--- config.mk ---
export PLATFORM = asap7
export DESIGN_NAME = hazard_ctrl
export DESIGN_NICKNAME = d
export VERILOG_FILES = /design/src/rtl/hazard_ctrl.sv
export SDC_FILE = /design/constraint.sdc
export NUM_CORES = 1
export LEC_CHECK = 0
export BUFFER_PORTS_ARGS = -buffer_cell BUFx2_ASAP7_75t_R
export CORE_AREA = 1 1 12.2 12.4
export CORNER = TC
export CTS_CLUSTER_SIZE = 10
export DETAILED_ROUTE_END_ITERATION = 8
export DIE_AREA = 0 0 13.2 13.4
export GPL_ROUTABILITY_DRIVEN = 0
export PLACE_DENSITY = 0.77
export SKIP_CTS_REPAIR_TIMING = 1
export SLEW_MARGIN = 20
export SYNTH_ARGS = -nofsm -noshare
export SYNTH_HDL_FRONTEND = slang
export SYNTH_SLANG_ARGS = --single-unit
--- constraint.sdc ---
# times in ps, capacitances in fF
create_clock -name clk -period 400 [get_ports clk]
set_clock_uncertainty 5 [all_clocks]
set_input_delay 20 -clock clk [delete_from_list [all_inputs] [get_ports clk]]
set_output_delay 20 -clock clk [all_outputs]
set_load 2 [all_outputs]
--- src/rtl/hazard_ctrl.sv ---
// Pipeline hazard controller: load-use bubbles, EX redirects, data-memory wait
// states with a timeout watchdog, and saturating stall/flush event counters.
module hazard_ctrl #(
  parameter int TIMEOUT = 255,
  parameter int TO_W    = 8,
  parameter int CNT_W   = 32
) (
  input  logic             clk,
  input  logic             rst,
  input  logic             memread_ex,
  input  logic [4:0]       rd_ex,
  input  logic [4:0]       rs_id,
  input  logic [4:0]       rt_id,
  input  logic             uses_rs_id,
  input  logic             uses_rt_id,
  input  logic             branch_taken_ex,
  input  logic             jmp_ex,
  input  logic             jalr_ex,
  input  logic             dmem_req,
  input  logic             dmem_ready,
  output logic             pc_write,
  output logic             ifid_write,
  output logic             ifid_flush,
  output logic             idex_flush,
  output logic             pipe_hold,
  output logic             mem_err,
  output logic [CNT_W-1:0] stall_cnt,
  output logic [CNT_W-1:0] flush_cnt
);

  typedef enum logic [1:0] {
    RUN     = 2'd0,
    MEMWAIT = 2'd1,
    ERR     = 2'd2
  } state_t;

  state_t           state_q, state_d;
  logic [TO_W-1:0]  wait_q, wait_d;
  logic             mem_err_q, mem_err_d;
  logic [CNT_W-1:0] stall_q, stall_d;
  logic [CNT_W-1:0] flush_q, flush_d;

  logic mem_wait_s;
  logic redirect_s;
  logic load_use_s;
  logic stall_ev_s;
  logic flush_ev_s;

  // Hazard detection and event classification in priority order
  always_comb begin
    mem_wait_s = ((state_q == RUN) && dmem_req && !dmem_ready) ||
                 ((state_q == MEMWAIT) && !dmem_ready);
    redirect_s = branch_taken_ex | jmp_ex | jalr_ex;
    load_use_s = memread_ex && (rd_ex != 5'd0) &&
                 ((uses_rs_id && (rs_id == rd_ex)) || (uses_rt_id && (rt_id == rd_ex)));
    stall_ev_s = mem_wait_s || (!redirect_s && load_use_s);
    flush_ev_s = (state_q != ERR) && !mem_wait_s && redirect_s;
  end

  // Pipeline control outputs, combinational from state and inputs
  always_comb begin
    pc_write   = 1'b1;
    ifid_write = 1'b1;
    ifid_flush = 1'b0;
    idex_flush = 1'b0;
    pipe_hold  = 1'b0;
    if (rst) begin
      pc_write   = 1'b0;
      ifid_write = 1'b0;
      ifid_flush = 1'b1;
      idex_flush = 1'b1;
    end else if (state_q == ERR || mem_wait_s) begin
      pc_write   = 1'b0;
      ifid_write = 1'b0;
      pipe_hold  = 1'b1;
    end else if (redirect_s) begin
      ifid_flush = 1'b1;
      idex_flush = 1'b1;
    end else if (load_use_s) begin
      pc_write   = 1'b0;
      ifid_write = 1'b0;
      idex_flush = 1'b1;
    end else begin
      pc_write   = 1'b1;
      ifid_write = 1'b1;
    end
  end

  // Next-state for the wait FSM, watchdog and saturating counters
  always_comb begin
    state_d   = state_q;
    wait_d    = wait_q;
    mem_err_d = mem_err_q;
    case (state_q)
      RUN: begin
        if (dmem_req && !dmem_ready) begin
          // wait_q counts completed wait cycles; ERR is entered as the count reaches TIMEOUT
          if (TIMEOUT <= 1) begin
            state_d   = ERR;
            mem_err_d = 1'b1;
          end else begin
            state_d = MEMWAIT;
            wait_d  = {{(TO_W-1){1'b0}}, 1'b1};
          end
        end else begin
          state_d = RUN;
        end
      end
      MEMWAIT: begin
        if (dmem_ready) begin
          state_d = RUN;
          wait_d  = {TO_W{1'b0}};
        end else begin
          wait_d = wait_q + {{(TO_W-1){1'b0}}, 1'b1};
          if (wait_d == TO_W'(TIMEOUT)) begin
            state_d   = ERR;
            mem_err_d = 1'b1;
          end else begin
            state_d = MEMWAIT;
          end
        end
      end
      ERR:     state_d = ERR;
      default: state_d = RUN;
    endcase

    stall_d = stall_q;
    if (stall_ev_s && (stall_q != {CNT_W{1'b1}})) begin
      stall_d = stall_q + {{(CNT_W-1){1'b0}}, 1'b1};
    end else begin
      stall_d = stall_q;
    end
    flush_d = flush_q;
    if (flush_ev_s && (flush_q != {CNT_W{1'b1}})) begin
      flush_d = flush_q + {{(CNT_W-1){1'b0}}, 1'b1};
    end else begin
      flush_d = flush_q;
    end
  end

  // State, watchdog and counter registers
  always_ff @(posedge clk or posedge rst) begin
    if (rst) begin
      state_q   <= RUN;
      wait_q    <= {TO_W{1'b0}};
      mem_err_q <= 1'b0;
      stall_q   <= {CNT_W{1'b0}};
      flush_q   <= {CNT_W{1'b0}};
    end else begin
      state_q   <= state_d;
      wait_q    <= wait_d;
      mem_err_q <= mem_err_d;
      stall_q   <= stall_d;
      flush_q   <= flush_d;
    end
  end

  assign mem_err   = mem_err_q;
  assign stall_cnt = stall_q;
  assign flush_cnt = flush_q;

endmodule

==> results of run 1 <==
per-stage QoR:
stage,setup slack (ps),utilization
after floorplan,15.66,-
after global placement,31.80,0.5959
after detailed placement,24.11,0.5959
after CTS,21.26,0.6111
after global routing,13.32,0.6134
final,19.29,0.6134
final cells by class:
cell class | instances | area [um^2]
Tie cell | 75 | 3.281
Inverter | 73 | 3.208
Clock buffer | 13 | 1.648
Timing Repair Buffer | 107 | 7.932
Fill cell | 627 | 47.60
Clock inverter | 3 | 0.2187
Sequential cell | 75 | 28.43
Tap cell | 82 | 2.391
Multi-Input combinational cell | 246 | 28.43
sequential cells by signal, summed over array words and instances, names as in the netlist:
name       flops
flush_cnt     32
mem_err        1
stall_cnt     32
state_q        2
wait_q         8
where the power goes:
part / switching [mW] / total [mW] / leakage (nW) / internal (mW)
clock network: 0.0775 / 0.156 / 2.33 / 0.0787
registers: 0.00554 / 0.173 / 13.2 / 0.167
logic: 0.0271 / 0.0498 / 44.4 / 0.0226
total: 0.110 / 0.379 / 60.0 / 0.268
worst max-delay path, cell delays in order (launching register included):
cell	delay (ps)
DFFASRHQNx1_ASAP7_75t_R	72
OR4x1_ASAP7_75t_R	44
OR4x1_ASAP7_75t_R	48
OR5x1_ASAP7_75t_R	58
OR5x1_ASAP7_75t_R	66
BUFx3_ASAP7_75t_R	31
NOR2x1_ASAP7_75t_R	12
XNOR2x2_ASAP7_75t_R	25
kinds of logic after synthesis:
group,Yosys count,synth area share
compound gates,33,0.06009
xor+xnor,64,0.1693
buf+inv,83,0.06560
flops,75,0.4668
other cells,1,0.0007182
simple gates,149,0.2375
worst paths after layout:
| check | start | to | cells past startpoint |
|---|---|---|---|
| max | flush_cnt[13] | flush_cnt[23] | 7 |
| min | dmem_ready | mem_err | 3 |
| max reg2reg | flush_cnt[13] | flush_cnt[23] | 7 |
| min reg2reg | mem_err | mem_err | 1 |
| max in group asynchronous | rst | stall_cnt[25] | 5 |
| min in group asynchronous | rst | flush_cnt[20] | 4 |
per-layer routing:
metal	part of all wire	wire length [um]	global-route usage	vias up
M1	-	-	-	1644
M2	0.37	446	0.1896	2386
M3	0.49	588	0.1656	284
M4	0.098	119	0.02739	60
M5	0.047	57	0.03702	0
M6	0	0	0	0
M7	0	0	0	-
layout by cell type (no fill, tap or decap), drive strengths merged:
master | netlist | final
NOR2 | 9 | 9
AND2 | 7 | 7
AO22 | 1 | 1
NAND2 | 8 | 8
OAI22 | 3 | 3
OA211 | 2 | 2
TIEHI | 1 | 75
OR2 | 14 | 14
OR3 | 39 | 39
OR5 | 13 | 13
BUF | 10 | 120
XOR2 | 1 | 1
NOR3 | 4 | 4
OR4 | 47 | 47
AND3 | 5 | 5
AND4 | 3 | 3
AOI21 | 4 | 4
AO21 | 4 | 4
XNOR2 | 63 | 63
INV | 73 | 76
OA21 | 12 | 12
DFFASRHQN | 75 | 75
OAI21 | 7 | 7
==> tab_implementation.tex, run 1 <==
\begin{tabular}{lr}
\hline
Metric & Value \\
\hline
\multicolumn{2}{l}{\textbf{Clock tree}} \\
\quad Clk sink count & 75 \\
\quad Latest clock arrival within the worst-skew pair & 65 ps \\
\quad Clock transition at path regs & 24 ps \\
\quad Clock tree from TritonCTS & built \\
\quad Clock buffers created by TritonCTS & 9 \\
\quad Longest Clk Path Bufs & 2 \\
\quad Buffer type at the clock tree root & BUFx4\_ASAP7\_75t\_R \\
\quad H-tree Lvls & 3 \\
\multicolumn{2}{l}{\textbf{Route}} \\
\quad Number of remaining DRC errors & 0 \\
\quad Number of search-and-repair iterations in the first detailed-routing pass & 4 \\
\quad Aggregate routed wire length & 1.211 mm \\
\quad Total via count after detailed routing & 4,374 \\
\quad DRT antenna net count & 0 \\
\quad Via density per instance & 6.490 \\
\quad Average wire per cell in the routed design & 1.797 um \\
\quad Starting DRT DRC Count & 70 \\
\multicolumn{2}{l}{\textbf{Synth}} \\
\quad Top cell type's share of synthesized area & 0.4668 \\
\quad Post-synthesis cell type count & 26 \\
\quad Avg Synthesized Cell Area & 0.1504 um\^{}2 \\
\quad Async set-reset flop share out of synthesis & 1.000 \\
\quad Top flip-flop cell by instance count after synthesis & DFFASRHQNx1\_ASAP7\_75t\_R \\
\quad Largest area contributor in the synthesized netlist & DFFASRHQNx1\_ASAP7\_75t\_R \\
\quad Cell area after synthesis & 60.90 um\^{}2 \\
\quad Synth Register Bits & 75 \\
\quad Register area share after synthesis & 0.4668 \\
\quad Cell types occupying the most area after synthesis & DFFASRHQNx1\_ASAP7\_75t\_R, XNOR2x2\_ASAP7\_75t\_R, OR4x1\_ASAP7\_75t\_R \\
\quad Synthesis Warnings & 1 \\
\quad Most frequent cell after synthesis & DFFASRHQNx1\_ASAP7\_75t\_R \\
\quad Number of instances in the synthesized netlist & 405 \\
\quad Cell types with the highest counts after synthesis & DFFASRHQNx1\_ASAP7\_75t\_R, INVx1\_ASAP7\_75t\_R, XNOR2x2\_ASAP7\_75t\_R, OR4x1\_ASAP7\_75t\_R, OR3x1\_ASAP7\_75t\_R \\
\multicolumn{2}{l}{\textbf{Floorplan}} \\
\quad Number of top-level pins & 95 \\
\quad Horiz. Die Dim & 13.20 um \\
\quad Cell row count & 41 \\
\quad Die Area & 176.9 um\^{}2 \\
\quad Placeable core area & 123.1 um\^{}2 \\
\quad Starting density of the core & 0.4946 \\
\quad Die H & 13.40 um \\
\multicolumn{2}{l}{\textbf{Power}} \\
\quad Total power & 378.5 uW \\
\quad Power density cells & 5011 nW/um\^{}2 \\
\quad Static Leakage & 59.97 nW \\
\quad Worst VDD drop & 2.827 mV \\
\multicolumn{2}{l}{\textbf{Timing}} \\
\quad RSZ-0062 raised after global routing & false \\
\quad Max Fclk & 2627 MHz \\
\quad Actual transition at the worst max-transition pin & 150.5 ps \\
\quad Final setup fails & 0 \\
\quad Worst slew margin relative to its limit & 0.5297 \\
\quad Worst hold-check slack & 4.505 ps \\
\quad Portion of the clock cycle consumed by the worst path in the final layout & 0.9518 \\
\quad Final hold violations & 0 \\
\quad Setup TNS Final & 0 ps \\
\quad Final Max Tran Viols & 0 \\
\quad Minimum clock period & 380.7 ps \\
\multicolumn{2}{l}{\textbf{Job}} \\
\quad Max-Cap Viols & 0 \\
\multicolumn{2}{l}{\textbf{Hold path}} \\
\quad Min-Delay Path Class & input port to flip-flop \\
\multicolumn{2}{l}{\textbf{Worst setup path}} \\
\quad Crit Path Max Fanout & 5 \\
\quad Required time at the endpoint of the critical path & 442 ps \\
\quad Endpoint arrival time on the critical path & 423 ps \\
\quad Setup crit end kind & flip-flop \\
\quad Startpoint type of the worst setup path & flip-flop \\
\quad R2r setup slk & 19 ps \\
\quad WS Path Type & flip-flop to flip-flop \\
\multicolumn{2}{l}{\textbf{Layout}} \\
\quad Post-route standard cell area excluding fillers & 75.54 um\^{}2 \\
\quad P\&R area growth vs syn & 24.04\% \\
\quad Post-route insts no fill & 674 \\
\quad Antenna cells & 0 \\
\quad Post-layout nets & 612 \\
\quad Share of final-layout standard cells stronger than drive strength 1 & 0.3750 \\
\multicolumn{2}{l}{\textbf{Status}} \\
\quad Status & completed \\
\multicolumn{2}{l}{\textbf{GRT}} \\
\quad Global-route usage over all layers & 0.08496 \\
\quad Overall overflow remaining after global route & 0 \\
\quad Number of global-route vias before repair & 4,104 \\
\quad Global-route wire length before repair & 1.949 mm \\
\quad Pin count of the biggest net entering global routing & 51 \\
\multicolumn{2}{l}{\textbf{Placed design}} \\
\quad Placed standard-cell area & 73.38 um\^{}2 \\
\quad Number of instances in the placed design & 654 \\
\quad Total of buffers placed on input and output ports & 94 \\
\quad Post-detail-place hpwl & 947.5 um \\
\hline
\end{tabular}
Note: power is estimated with default switching activity, not from simulation.
==> run 2: changes to the inputs <==
- ABC_AREA: not set -> 1
- CORE_AREA: 1 1 12.2 12.4 -> 1 1 14.3 14.5
- DIE_AREA: 0 0 13.2 13.4 -> 0 0 15.3 15.5
- PLACE_DENSITY: 0.77 -> 0.76
==> tab_implementation.tex, run 2 <==
\begin{tabular}{lr}
\hline
Metric & Value \\
\hline
\multicolumn{2}{l}{\textbf{Status}} \\
\quad Status & completed \\
\multicolumn{2}{l}{\textbf{Synth}} \\
\quad Top cell type's share of synthesized area & 0.3278 (-0.1390) \\
\quad Cell area after synthesis & 86.72 um\^{}2 (+42\%) \\
\quad Cell types with the highest counts after synthesis & INVx1\_ASAP7\_75t\_R, NOR2x1\_ASAP7\_75t\_R, DFFASRHQNx1\_ASAP7\_75t\_R, NAND2x1\_ASAP7\_75t\_R, AOI21x1\_ASAP7\_75t\_R \\
\quad Most frequent cell after synthesis & INVx1\_ASAP7\_75t\_R \\
\quad Largest area contributor in the synthesized netlist & DFFASRHQNx1\_ASAP7\_75t\_R \\
\quad Synth Register Bits & 75 (unchanged) \\
\quad Top flip-flop cell by instance count after synthesis & DFFASRHQNx1\_ASAP7\_75t\_R \\
\quad Register area share after synthesis & 0.3278 (-0.1390) \\
\quad Number of instances in the synthesized netlist & 636 (+57\%) \\
\quad Synthesis Warnings & 1 (unchanged) \\
\quad Post-synthesis cell type count & 40 (+54\%) \\
\quad Cell types occupying the most area after synthesis & DFFASRHQNx1\_ASAP7\_75t\_R, NOR2x1\_ASAP7\_75t\_R, XOR2x2\_ASAP7\_75t\_R \\
\quad Async set-reset flop share out of synthesis & 1.000 (unchanged) \\
\quad Avg Synthesized Cell Area & 0.1364 um\^{}2 (-9.3\%) \\
\multicolumn{2}{l}{\textbf{Timing}} \\
\quad Max Fclk & 2730 MHz (+3.9\%) \\
\quad Worst slew margin relative to its limit & 0.5022 (-0.02746) \\
\quad Final worst slack & 33.71 ps (+14.43 ps) \\
\quad Minimum clock period & 366.3 ps (-14.43 ps) \\
\quad Worst hold-check slack & 4.206 ps (-0.2982 ps) \\
\quad Actual transition at the worst max-transition pin & 159.3 ps (+8.787 ps) \\
\quad Final setup fails & 0 (unchanged) \\
\quad Portion of the clock cycle consumed by the worst path in the final layout & 0.9157 (-0.03607) \\
\quad Final hold violations & 0 (unchanged) \\
\quad Setup TNS Final & 0 ps (unchanged) \\
\quad RSZ-0062 raised after global routing & false \\
\quad Final Max Tran Viols & 0 (unchanged) \\
\multicolumn{2}{l}{\textbf{Worst setup path}} \\
\quad Endpoint arrival time on the critical path & 406 ps (-17 ps) \\
\quad RR Startpoint & flush\_cnt[9] \\
\quad Startpoint type of the worst setup path & flip-flop \\
\quad Critical path's largest stage delay & 83 ps (+11 ps) \\
\quad Cell at the slowest stage of the critical path & DFFASRHQNx1\_ASAP7\_75t\_R \\
\quad Most common cell on crit path & NOR2x1\_ASAP7\_75t\_R \\
\quad Cell breakdown of the critical path & NOR2x1, INVx1, NOR2x1, NAND2x2, NOR3x2, NAND3x2, BUFx3, NAND2x1, XOR2x2 \\
\quad Length in cells of the worst reg-to-reg path & 9 (+2) \\
\quad R2r setup slk & 34 ps (+14 ps) \\
\quad Cell class contributing the biggest share of worst-path delay & simple AND/OR/NAND/NOR gates \\
\quad Setup crit end kind & flip-flop \\
\quad Crit Path Max Fanout & 21 (+16) \\
\quad WS Path Type & flip-flop to flip-flop \\
\quad Required time at the endpoint of the critical path & 440 ps (-2 ps) \\
\quad Count of buffer and inverter cells on the critical path & 2 (+1) \\
\quad Endpoint of the lowest-slack register-to-register path & flush\_cnt[20] \\
\multicolumn{2}{l}{\textbf{Floorplan}} \\
\quad Die H & 15.50 um (+16\%) \\
\quad Starting density of the core & 0.4955 (+0.0009057) \\
\quad Cell row count & 49 (+20\%) \\
\quad Horiz. Die Dim & 15.30 um (+16\%) \\
\quad Number of top-level pins & 95 (unchanged) \\
\quad Die Area & 237.2 um\^{}2 (+34\%) \\
\quad Placeable core area & 175.0 um\^{}2 (+42\%) \\
\multicolumn{2}{l}{\textbf{Route}} \\
\quad Average wire per cell in the routed design & 1.706 um (-5.0\%) \\
\quad Total via count after detailed routing & 5,718 (+31\%) \\
\quad Via density per instance & 6.270 (-3.4\%) \\
\quad Starting DRT DRC Count & 125 (+79\%) \\
\quad Aggregate routed wire length & 1.556 mm (+28\%) \\
\quad Number of remaining DRC errors & 0 (unchanged) \\
\quad DRT antenna net count & 0 (unchanged) \\
\quad Number of search-and-repair iterations in the first detailed-routing pass & 3 (-1) \\
\multicolumn{2}{l}{\textbf{Job}} \\
\quad Max-Cap Viols & 0 (unchanged) \\
\multicolumn{2}{l}{\textbf{Clock tree}} \\
\quad Clock buffers created by TritonCTS & 9 (unchanged) \\
\quad Clk sink count & 75 (unchanged) \\
\quad Latest clock arrival within the worst-skew pair & 64 ps (about the same) \\
\quad H-tree Lvls & 3 (unchanged) \\
\quad Clock tree from TritonCTS & built \\
\quad Clock transition at path regs & 24 ps (about the same) \\
\quad Buffer type at the clock tree root & BUFx4\_ASAP7\_75t\_R \\
\quad Longest Clk Path Bufs & 2 (unchanged) \\
\multicolumn{2}{l}{\textbf{GRT}} \\
\quad Pin count of the biggest net entering global routing & 44 (-14\%) \\
\quad Global-route usage over all layers & 0.08293 (-0.002033) \\
\quad Number of global-route vias before repair & 5,327 (+30\%) \\
\quad Global routing usage on M3 & 0.1531 (-0.01250) \\
\quad Global routing usage on M2 & 0.2033 (+0.01367) \\
\quad Overall overflow remaining after global route & 0 (unchanged) \\
\quad M4 routing resource usage after global routing & 0.02686 (-0.0005255) \\
\quad Busiest layer in global routing & M2 \\
\quad Global-route wire length before repair & 2.565 mm (+32\%) \\
\multicolumn{2}{l}{\textbf{Power}} \\
\quad Power density cells & 9257 nW/um\^{}2 (+85\%) \\
\quad Worst VDD drop & 2.793 mV (-1.2\%) \\
\quad Static Leakage & 73.47 nW (+23\%) \\
\multicolumn{2}{l}{\textbf{Layout}} \\
\quad Commonest non-fill, non-tap cell in the layout & INVx1\_ASAP7\_75t\_R \\
\quad Share of final-layout standard cells stronger than drive strength 1 & 0.2985 (-0.07647) \\
\quad Antenna cells & 0 (unchanged) \\
\quad P\&R area growth vs syn & 15.57\% \\
\quad Most frequent cells in the layout & INVx1\_ASAP7\_75t\_R, BUFx2\_ASAP7\_75t\_R, NOR2x1\_ASAP7\_75t\_R \\
\quad Post-layout nets & 834 (+36\%) \\
\multicolumn{2}{l}{\textbf{Hold path}} \\
\quad Min-Delay Path Class & input port to async pin \\
\multicolumn{2}{l}{\textbf{Placed design}} \\
\quad Total of buffers placed on input and output ports & 94 (unchanged) \\
\quad Post-place setup slack & 43.76 ps (+19.65 ps) \\
\quad Post-detail-place hpwl & 1.236 mm (+30\%) \\
\hline
\end{tabular}
## run 2: cell types whose count changed in the layout (fill, tap and decap cells not counted), moves of 23 or more
cell,before,now
NAND2x1_ASAP7_75t_R,8,68
OR4x1_ASAP7_75t_R,45,3
INVx1_ASAP7_75t_R,72,101
OR3x1_ASAP7_75t_R,39,5
AOI21x1_ASAP7_75t_R,4,46
XNOR2x2_ASAP7_75t_R,60,6
NOR2x1_ASAP7_75t_R,9,86
XOR2x2_ASAP7_75t_R,1,39
OAI21x1_ASAP7_75t_R,7,30
## run 2: per-stage QoR
| stage | area, um^2 | power, mW | instances | utilization |
|---|---|---|---|---|
| after CTS | 100.1 | 0.9344 | 910 | 0.5718 |
| after global routing | 100.2 | 0.9667 | 912 | 0.5726 |
| after global placement | 98.34 | 0.7842 | 894 | 0.5618 |
| after floorplan | 89.96 | 0.6959 | 710 | - |
| after detailed placement | 98.34 | 0.7866 | 894 | 0.5618 |
| final | 100.2 | 0.9278 | 912 | 0.5726 |
## run 2: worst reg2reg max path, stage delays in order, from the launching register on
cell and delay (ps):
DFFASRHQNx1_ASAP7_75t_R 83, NOR2x1_ASAP7_75t_R 29, INVx1_ASAP7_75t_R 16, NOR2x1_ASAP7_75t_R 19
NAND2x2_ASAP7_75t_R 26, NOR3x2_ASAP7_75t_R 27, NAND3x2_ASAP7_75t_R 29, BUFx3_ASAP7_75t_R 54
NAND2x1_ASAP7_75t_R 24, XOR2x2_ASAP7_75t_R 36
## run 2: where the power goes
group / switching [mW] / total (mW) / internal, mW / leakage (nW)
Combinational: 0.278 / 0.475 / 0.196 / 58.3
Clock: 0.0752 / 0.149 / 0.0736 / 2.07
Sequential: 0.0529 / 0.304 / 0.252 / 13.1
## run 2: how the worst max path moves through the flow
stage                 start            end  cells after the start
2_1_floorplan           rst       pc_write                      3
3_3_place_gp   flush_cnt[7]  flush_cnt[20]                      9
3_5_place_dp   flush_cnt[9]  flush_cnt[20]                      9
4_1_cts        flush_cnt[9]  flush_cnt[20]                      9
5_1_grt        flush_cnt[7]  flush_cnt[20]                      9
6_report       flush_cnt[9]  flush_cnt[20]                      9
## run 2: cell families (layout without fill, tap and decap cells)
family | after synthesis | after routing | synth area share
xor gates and xnor gates | 46 | 46 | 0.08524
other | 1 | 75 | 0.0005044
and+or+nand+nor | 286 | 286 | 0.3674
AOI/OAI and AO/OA | 100 | 100 | 0.1347
DFF | 75 | 75 | 0.3278
buffers and inverters | 128 | 232 | 0.08440
## run 2: routing by layer
layer	vias to the layer above	wire, um	part of all wire
M6	0	0	0
M1	2254	-	-
M4	51	147	0.094
M3	266	739	0.47
M2	3147	624	0.40
M5	0	44	0.028
M7	-	0	0
## run 2: area by class of cell
| class | instances | area (um^2) |
|---|---|---|
| clock buffers | 15 | 1.662 |
| clock inverters | 1 | 0.07290 |
| fillers | 945 | 74.81 |
| inverters | 112 | 5.059 |
| multi-input cells | 432 | 50.93 |
| flip-flops and latches | 75 | 28.43 |
| well taps | 98 | 2.858 |
| tie cells | 75 | 3.281 |
| repair buffers | 104 | 7.932 |
==> run 3: changes to the inputs <==
- BUFFER_PORTS_ARGS: -buffer_cell BUFx2_ASAP7_75t_R -> not set
- DONT_BUFFER_PORTS: not set -> 1
- PLACE_DENSITY: 0.76 -> 0.71
==> tab_implementation.tex, run 3 (synthesized netlist as in run 2, its figures left out) <==
\begin{tabular}{lr}
\hline
Metric & Value \\
\hline
\multicolumn{2}{l}{\textbf{Worst setup path}} \\
\quad RR Startpoint & flush\_cnt[9] \\
\quad Required time at the endpoint of the critical path & 441 ps (about the same) \\
\quad Startpoint type of the worst setup path & flip-flop \\
\quad Cell class contributing the biggest share of worst-path delay & simple AND/OR/NAND/NOR gates \\
\quad Most common cell on crit path & NOR2x1\_ASAP7\_75t\_R \\
\quad Length in cells of the worst reg-to-reg path & 9 (unchanged) \\
\quad Endpoint of the lowest-slack register-to-register path & flush\_cnt[20] \\
\quad WS Path Type & flip-flop to flip-flop \\
\quad Cell at the slowest stage of the critical path & DFFASRHQNx1\_ASAP7\_75t\_R \\
\quad Endpoint arrival time on the critical path & 405 ps (about the same) \\
\quad Count of buffer and inverter cells on the critical path & 2 (unchanged) \\
\quad R2r setup slk & 36 ps (+2 ps) \\
\quad Setup crit end kind & flip-flop \\
\quad Critical path's largest stage delay & 82 ps (about the same) \\
\quad Cell breakdown of the critical path & NOR2x1, INVx1, NOR2x1, NAND2x2, NOR3x2, NAND3x2, BUFx3, NAND2x1, XOR2x2 \\
\quad Crit Path Max Fanout & 14 (-33\%) \\
\multicolumn{2}{l}{\textbf{Timing}} \\
\quad Worst slew margin relative to its limit & 0.4626 (-0.03963) \\
\quad Portion of the clock cycle consumed by the worst path in the final layout & 0.9111 (-0.004649) \\
\quad Actual transition at the worst max-transition pin & 172.0 ps (+12.68 ps) \\
\quad Minimum clock period & 364.4 ps (-1.860 ps) \\
\quad RSZ-0062 raised after global routing & false \\
\quad Final worst slack & 35.57 ps (+1.860 ps) \\
\quad Worst hold-check slack & -0.8545 ps (-5.061 ps) \\
\quad Max Fclk & 2744 MHz (+0.51\%) \\
\quad Final hold violations & 3 (+3) \\
\quad Final setup fails & 0 (unchanged) \\
\quad Final Max Tran Viols & 0 (unchanged) \\
\quad Setup TNS Final & 0 ps (unchanged) \\
\multicolumn{2}{l}{\textbf{Clock tree}} \\
\quad Latest clock arrival within the worst-skew pair & 65 ps (about the same) \\
\quad Clock tree from TritonCTS & built \\
\quad Clock buffers created by TritonCTS & 9 (unchanged) \\
\quad Longest Clk Path Bufs & 2 (unchanged) \\
\quad Clk sink count & 75 (unchanged) \\
\quad H-tree Lvls & 3 (unchanged) \\
\quad Buffer type at the clock tree root & BUFx4\_ASAP7\_75t\_R \\
\quad Clock transition at path regs & 27 ps (+3 ps) \\
\multicolumn{2}{l}{\textbf{Placed design}} \\
\quad Total of buffers placed on input and output ports & 0 (-100\%) \\
\quad Placed standard-cell area & 91.52 um\^{}2 (-6.9\%) \\
\quad Post-detail-place hpwl & 1.265 mm (+2.3\%) \\
\quad Post-place setup slack & 38.61 ps (-5.153 ps) \\
\multicolumn{2}{l}{\textbf{Layout}} \\
\quad Antenna cells & 0 (unchanged) \\
\quad Share of final-layout standard cells stronger than drive strength 1 & 0.2124 (-0.08611) \\
\quad Most frequent cells in the layout & INVx1\_ASAP7\_75t\_R, NOR2x1\_ASAP7\_75t\_R, DFFASRHQNx1\_ASAP7\_75t\_R, TIEHIx1\_ASAP7\_75t\_R, NAND2x1\_ASAP7\_75t\_R \\
\quad Commonest non-fill, non-tap cell in the layout & INVx1\_ASAP7\_75t\_R \\
\quad Post-layout nets & 745 (-11\%) \\
\quad Fin util & 0.5355 (-0.03707) \\
\quad Final-layout fill cell count & 909 (-3.8\%) \\
\quad Post-route standard cell area excluding fillers & 93.73 um\^{}2 (-6.5\%) \\
\quad P\&R area growth vs syn & 8.087\% \\
\multicolumn{2}{l}{\textbf{Floorplan}} \\
\quad Starting density of the core & 0.4955 (unchanged) \\
\quad Die H & 15.50 um (unchanged) \\
\quad Number of top-level pins & 95 (unchanged) \\
\quad Die Area & 237.2 um\^{}2 (unchanged) \\
\quad Placeable core area & 175.0 um\^{}2 (unchanged) \\
\quad Horiz. Die Dim & 15.30 um (unchanged) \\
\quad Cell row count & 49 (unchanged) \\
\multicolumn{2}{l}{\textbf{Status}} \\
\quad Status & finished, violations left \\
\quad Failing checks & hold timing \\
\multicolumn{2}{l}{\textbf{Power}} \\
\quad Sw frac & 0.4523 (+0.01436) \\
\quad Sequential group share of total power & 0.346 (+0.018) \\
\quad Internal Dissipation & 482.4 uW (-7.5\%) \\
\quad Static Leakage & 64.78 nW (-12\%) \\
\quad Combinational group share of total power & 0.483 (-0.029) \\
\quad Power density cells & 9398 nW/um\^{}2 (+1.5\%) \\
\quad Net switching power & 398.4 uW (-1.9\%) \\
\quad Worst VDD drop & 2.810 mV (+0.63\%) \\
\quad Clock power share & 0.172 (+0.012) \\
\multicolumn{2}{l}{\textbf{Route}} \\
\quad Wire length on M2 & 578 um (-7.4\%) \\
\quad Starting DRT DRC Count & 95 (-24\%) \\
\quad Number of remaining DRC errors & 0 (unchanged) \\
\quad DRT antenna net count & 0 (unchanged) \\
\quad Via density per instance & 6.643 (+5.9\%) \\
\quad Total via count after detailed routing & 5,467 (-4.4\%) \\
\quad Number of search-and-repair iterations in the first detailed-routing pass & 3 (unchanged) \\
\quad M4 routed wirelength & 187 um (+27\%) \\
\quad M3 wirelength from detailed routing & 784 um (+6.1\%) \\
\quad Aggregate routed wire length & 1.598 mm (+2.7\%) \\
\quad Average wire per cell in the routed design & 1.942 um (+14\%) \\
\multicolumn{2}{l}{\textbf{GRT}} \\
\quad Global-route usage over all layers & 0.08436 (+0.001435) \\
\quad Pin count of the biggest net entering global routing & 42 (-4.5\%) \\
\quad Overall overflow remaining after global route & 0 (unchanged) \\
\quad Global-route wire length before repair & 2.592 mm (+1.1\%) \\
\quad Number of global-route vias before repair & 5,289 (-0.71\%) \\
\multicolumn{2}{l}{\textbf{Job}} \\
\quad Max-Cap Viols & 0 (unchanged) \\
\multicolumn{2}{l}{\textbf{Hold path}} \\
\quad Min-Delay Path Class & input port to async pin \\
\hline
\end{tabular}
-- run 3: cell types whose count changed in the layout (fill, tap and decap cells not counted), sizes merged --
cell / delta
BUF: -91
INV: +2
-- run 3: worst max path at each step --
stage / startpoint / to / slack, ps / cells past startpoint
finish: flush_cnt[9] / flush_cnt[20] / 36 / 9
floorplan: rst / pc_write / 12 / 3
CTS: flush_cnt[9] / flush_cnt[22] / 32 / 9
detailed placement: flush_cnt[9] / flush_cnt[20] / 39 / 9
global placement: flush_cnt[9] / flush_cnt[20] / 47 / 9
global route: flush_cnt[9] / flush_cnt[22] / 19 / 9
-- run 3: final cells by class --
| cell class | count | area (um^2) | area share |
|---|---|---|---|
| Sequential cell | 75 | 28.43 | 0.3033 |
| Multi-Input combinational cell | 432 | 50.93 | 0.5433 |
| Tap cell | 98 | 2.858 | 0.03049 |
| Clock inverter | 3 | 0.2333 | 0.002489 |
| Inverter | 112 | 5.059 | 0.05397 |
| Tie cell | 75 | 3.281 | 0.03500 |
| Timing Repair Buffer | 15 | 1.400 | 0.01493 |
| Clock buffer | 13 | 1.545 | 0.01649 |
-- run 3: through the flow --
stage	total power [mW]	std cells	hold slack, ps
6_report	0.8809	823	-0.8545
2_1_floorplan	0.6959	710	40.80
5_1_grt	0.9173	823	2.388
3_5_place_dp	0.7365	801	40.21
4_1_cts	0.8863	817	-32.19
3_3_place_gp	0.7316	801	36.49
-- run 3: per-layer routing --
layer,vias to the layer above,share of wire,GRT usage
M7,-,0,0
M5,0,0.029,0.02137
M2,3056,0.36,0.1844
M6,0,0,0
M4,53,0.12,0.04105
M1,2074,-,-
M3,284,0.49,0.1670
-- run 3: power groups by stage --
stage	Sequential, mW	Clock [mW]	Combinational [mW]
after floorplan	0.305	0	0.391
after global routing	0.308	0.160	0.449
final	0.304	0.151	0.425
after detailed placement	0.311	0	0.426
after global placement	0.309	0	0.423
after CTS	0.305	0.154	0.428
-- run 3: tightest hold or removal path, delay by kind of cell --
kind	cells	cell delay, ps
buffers and inverters	3	88
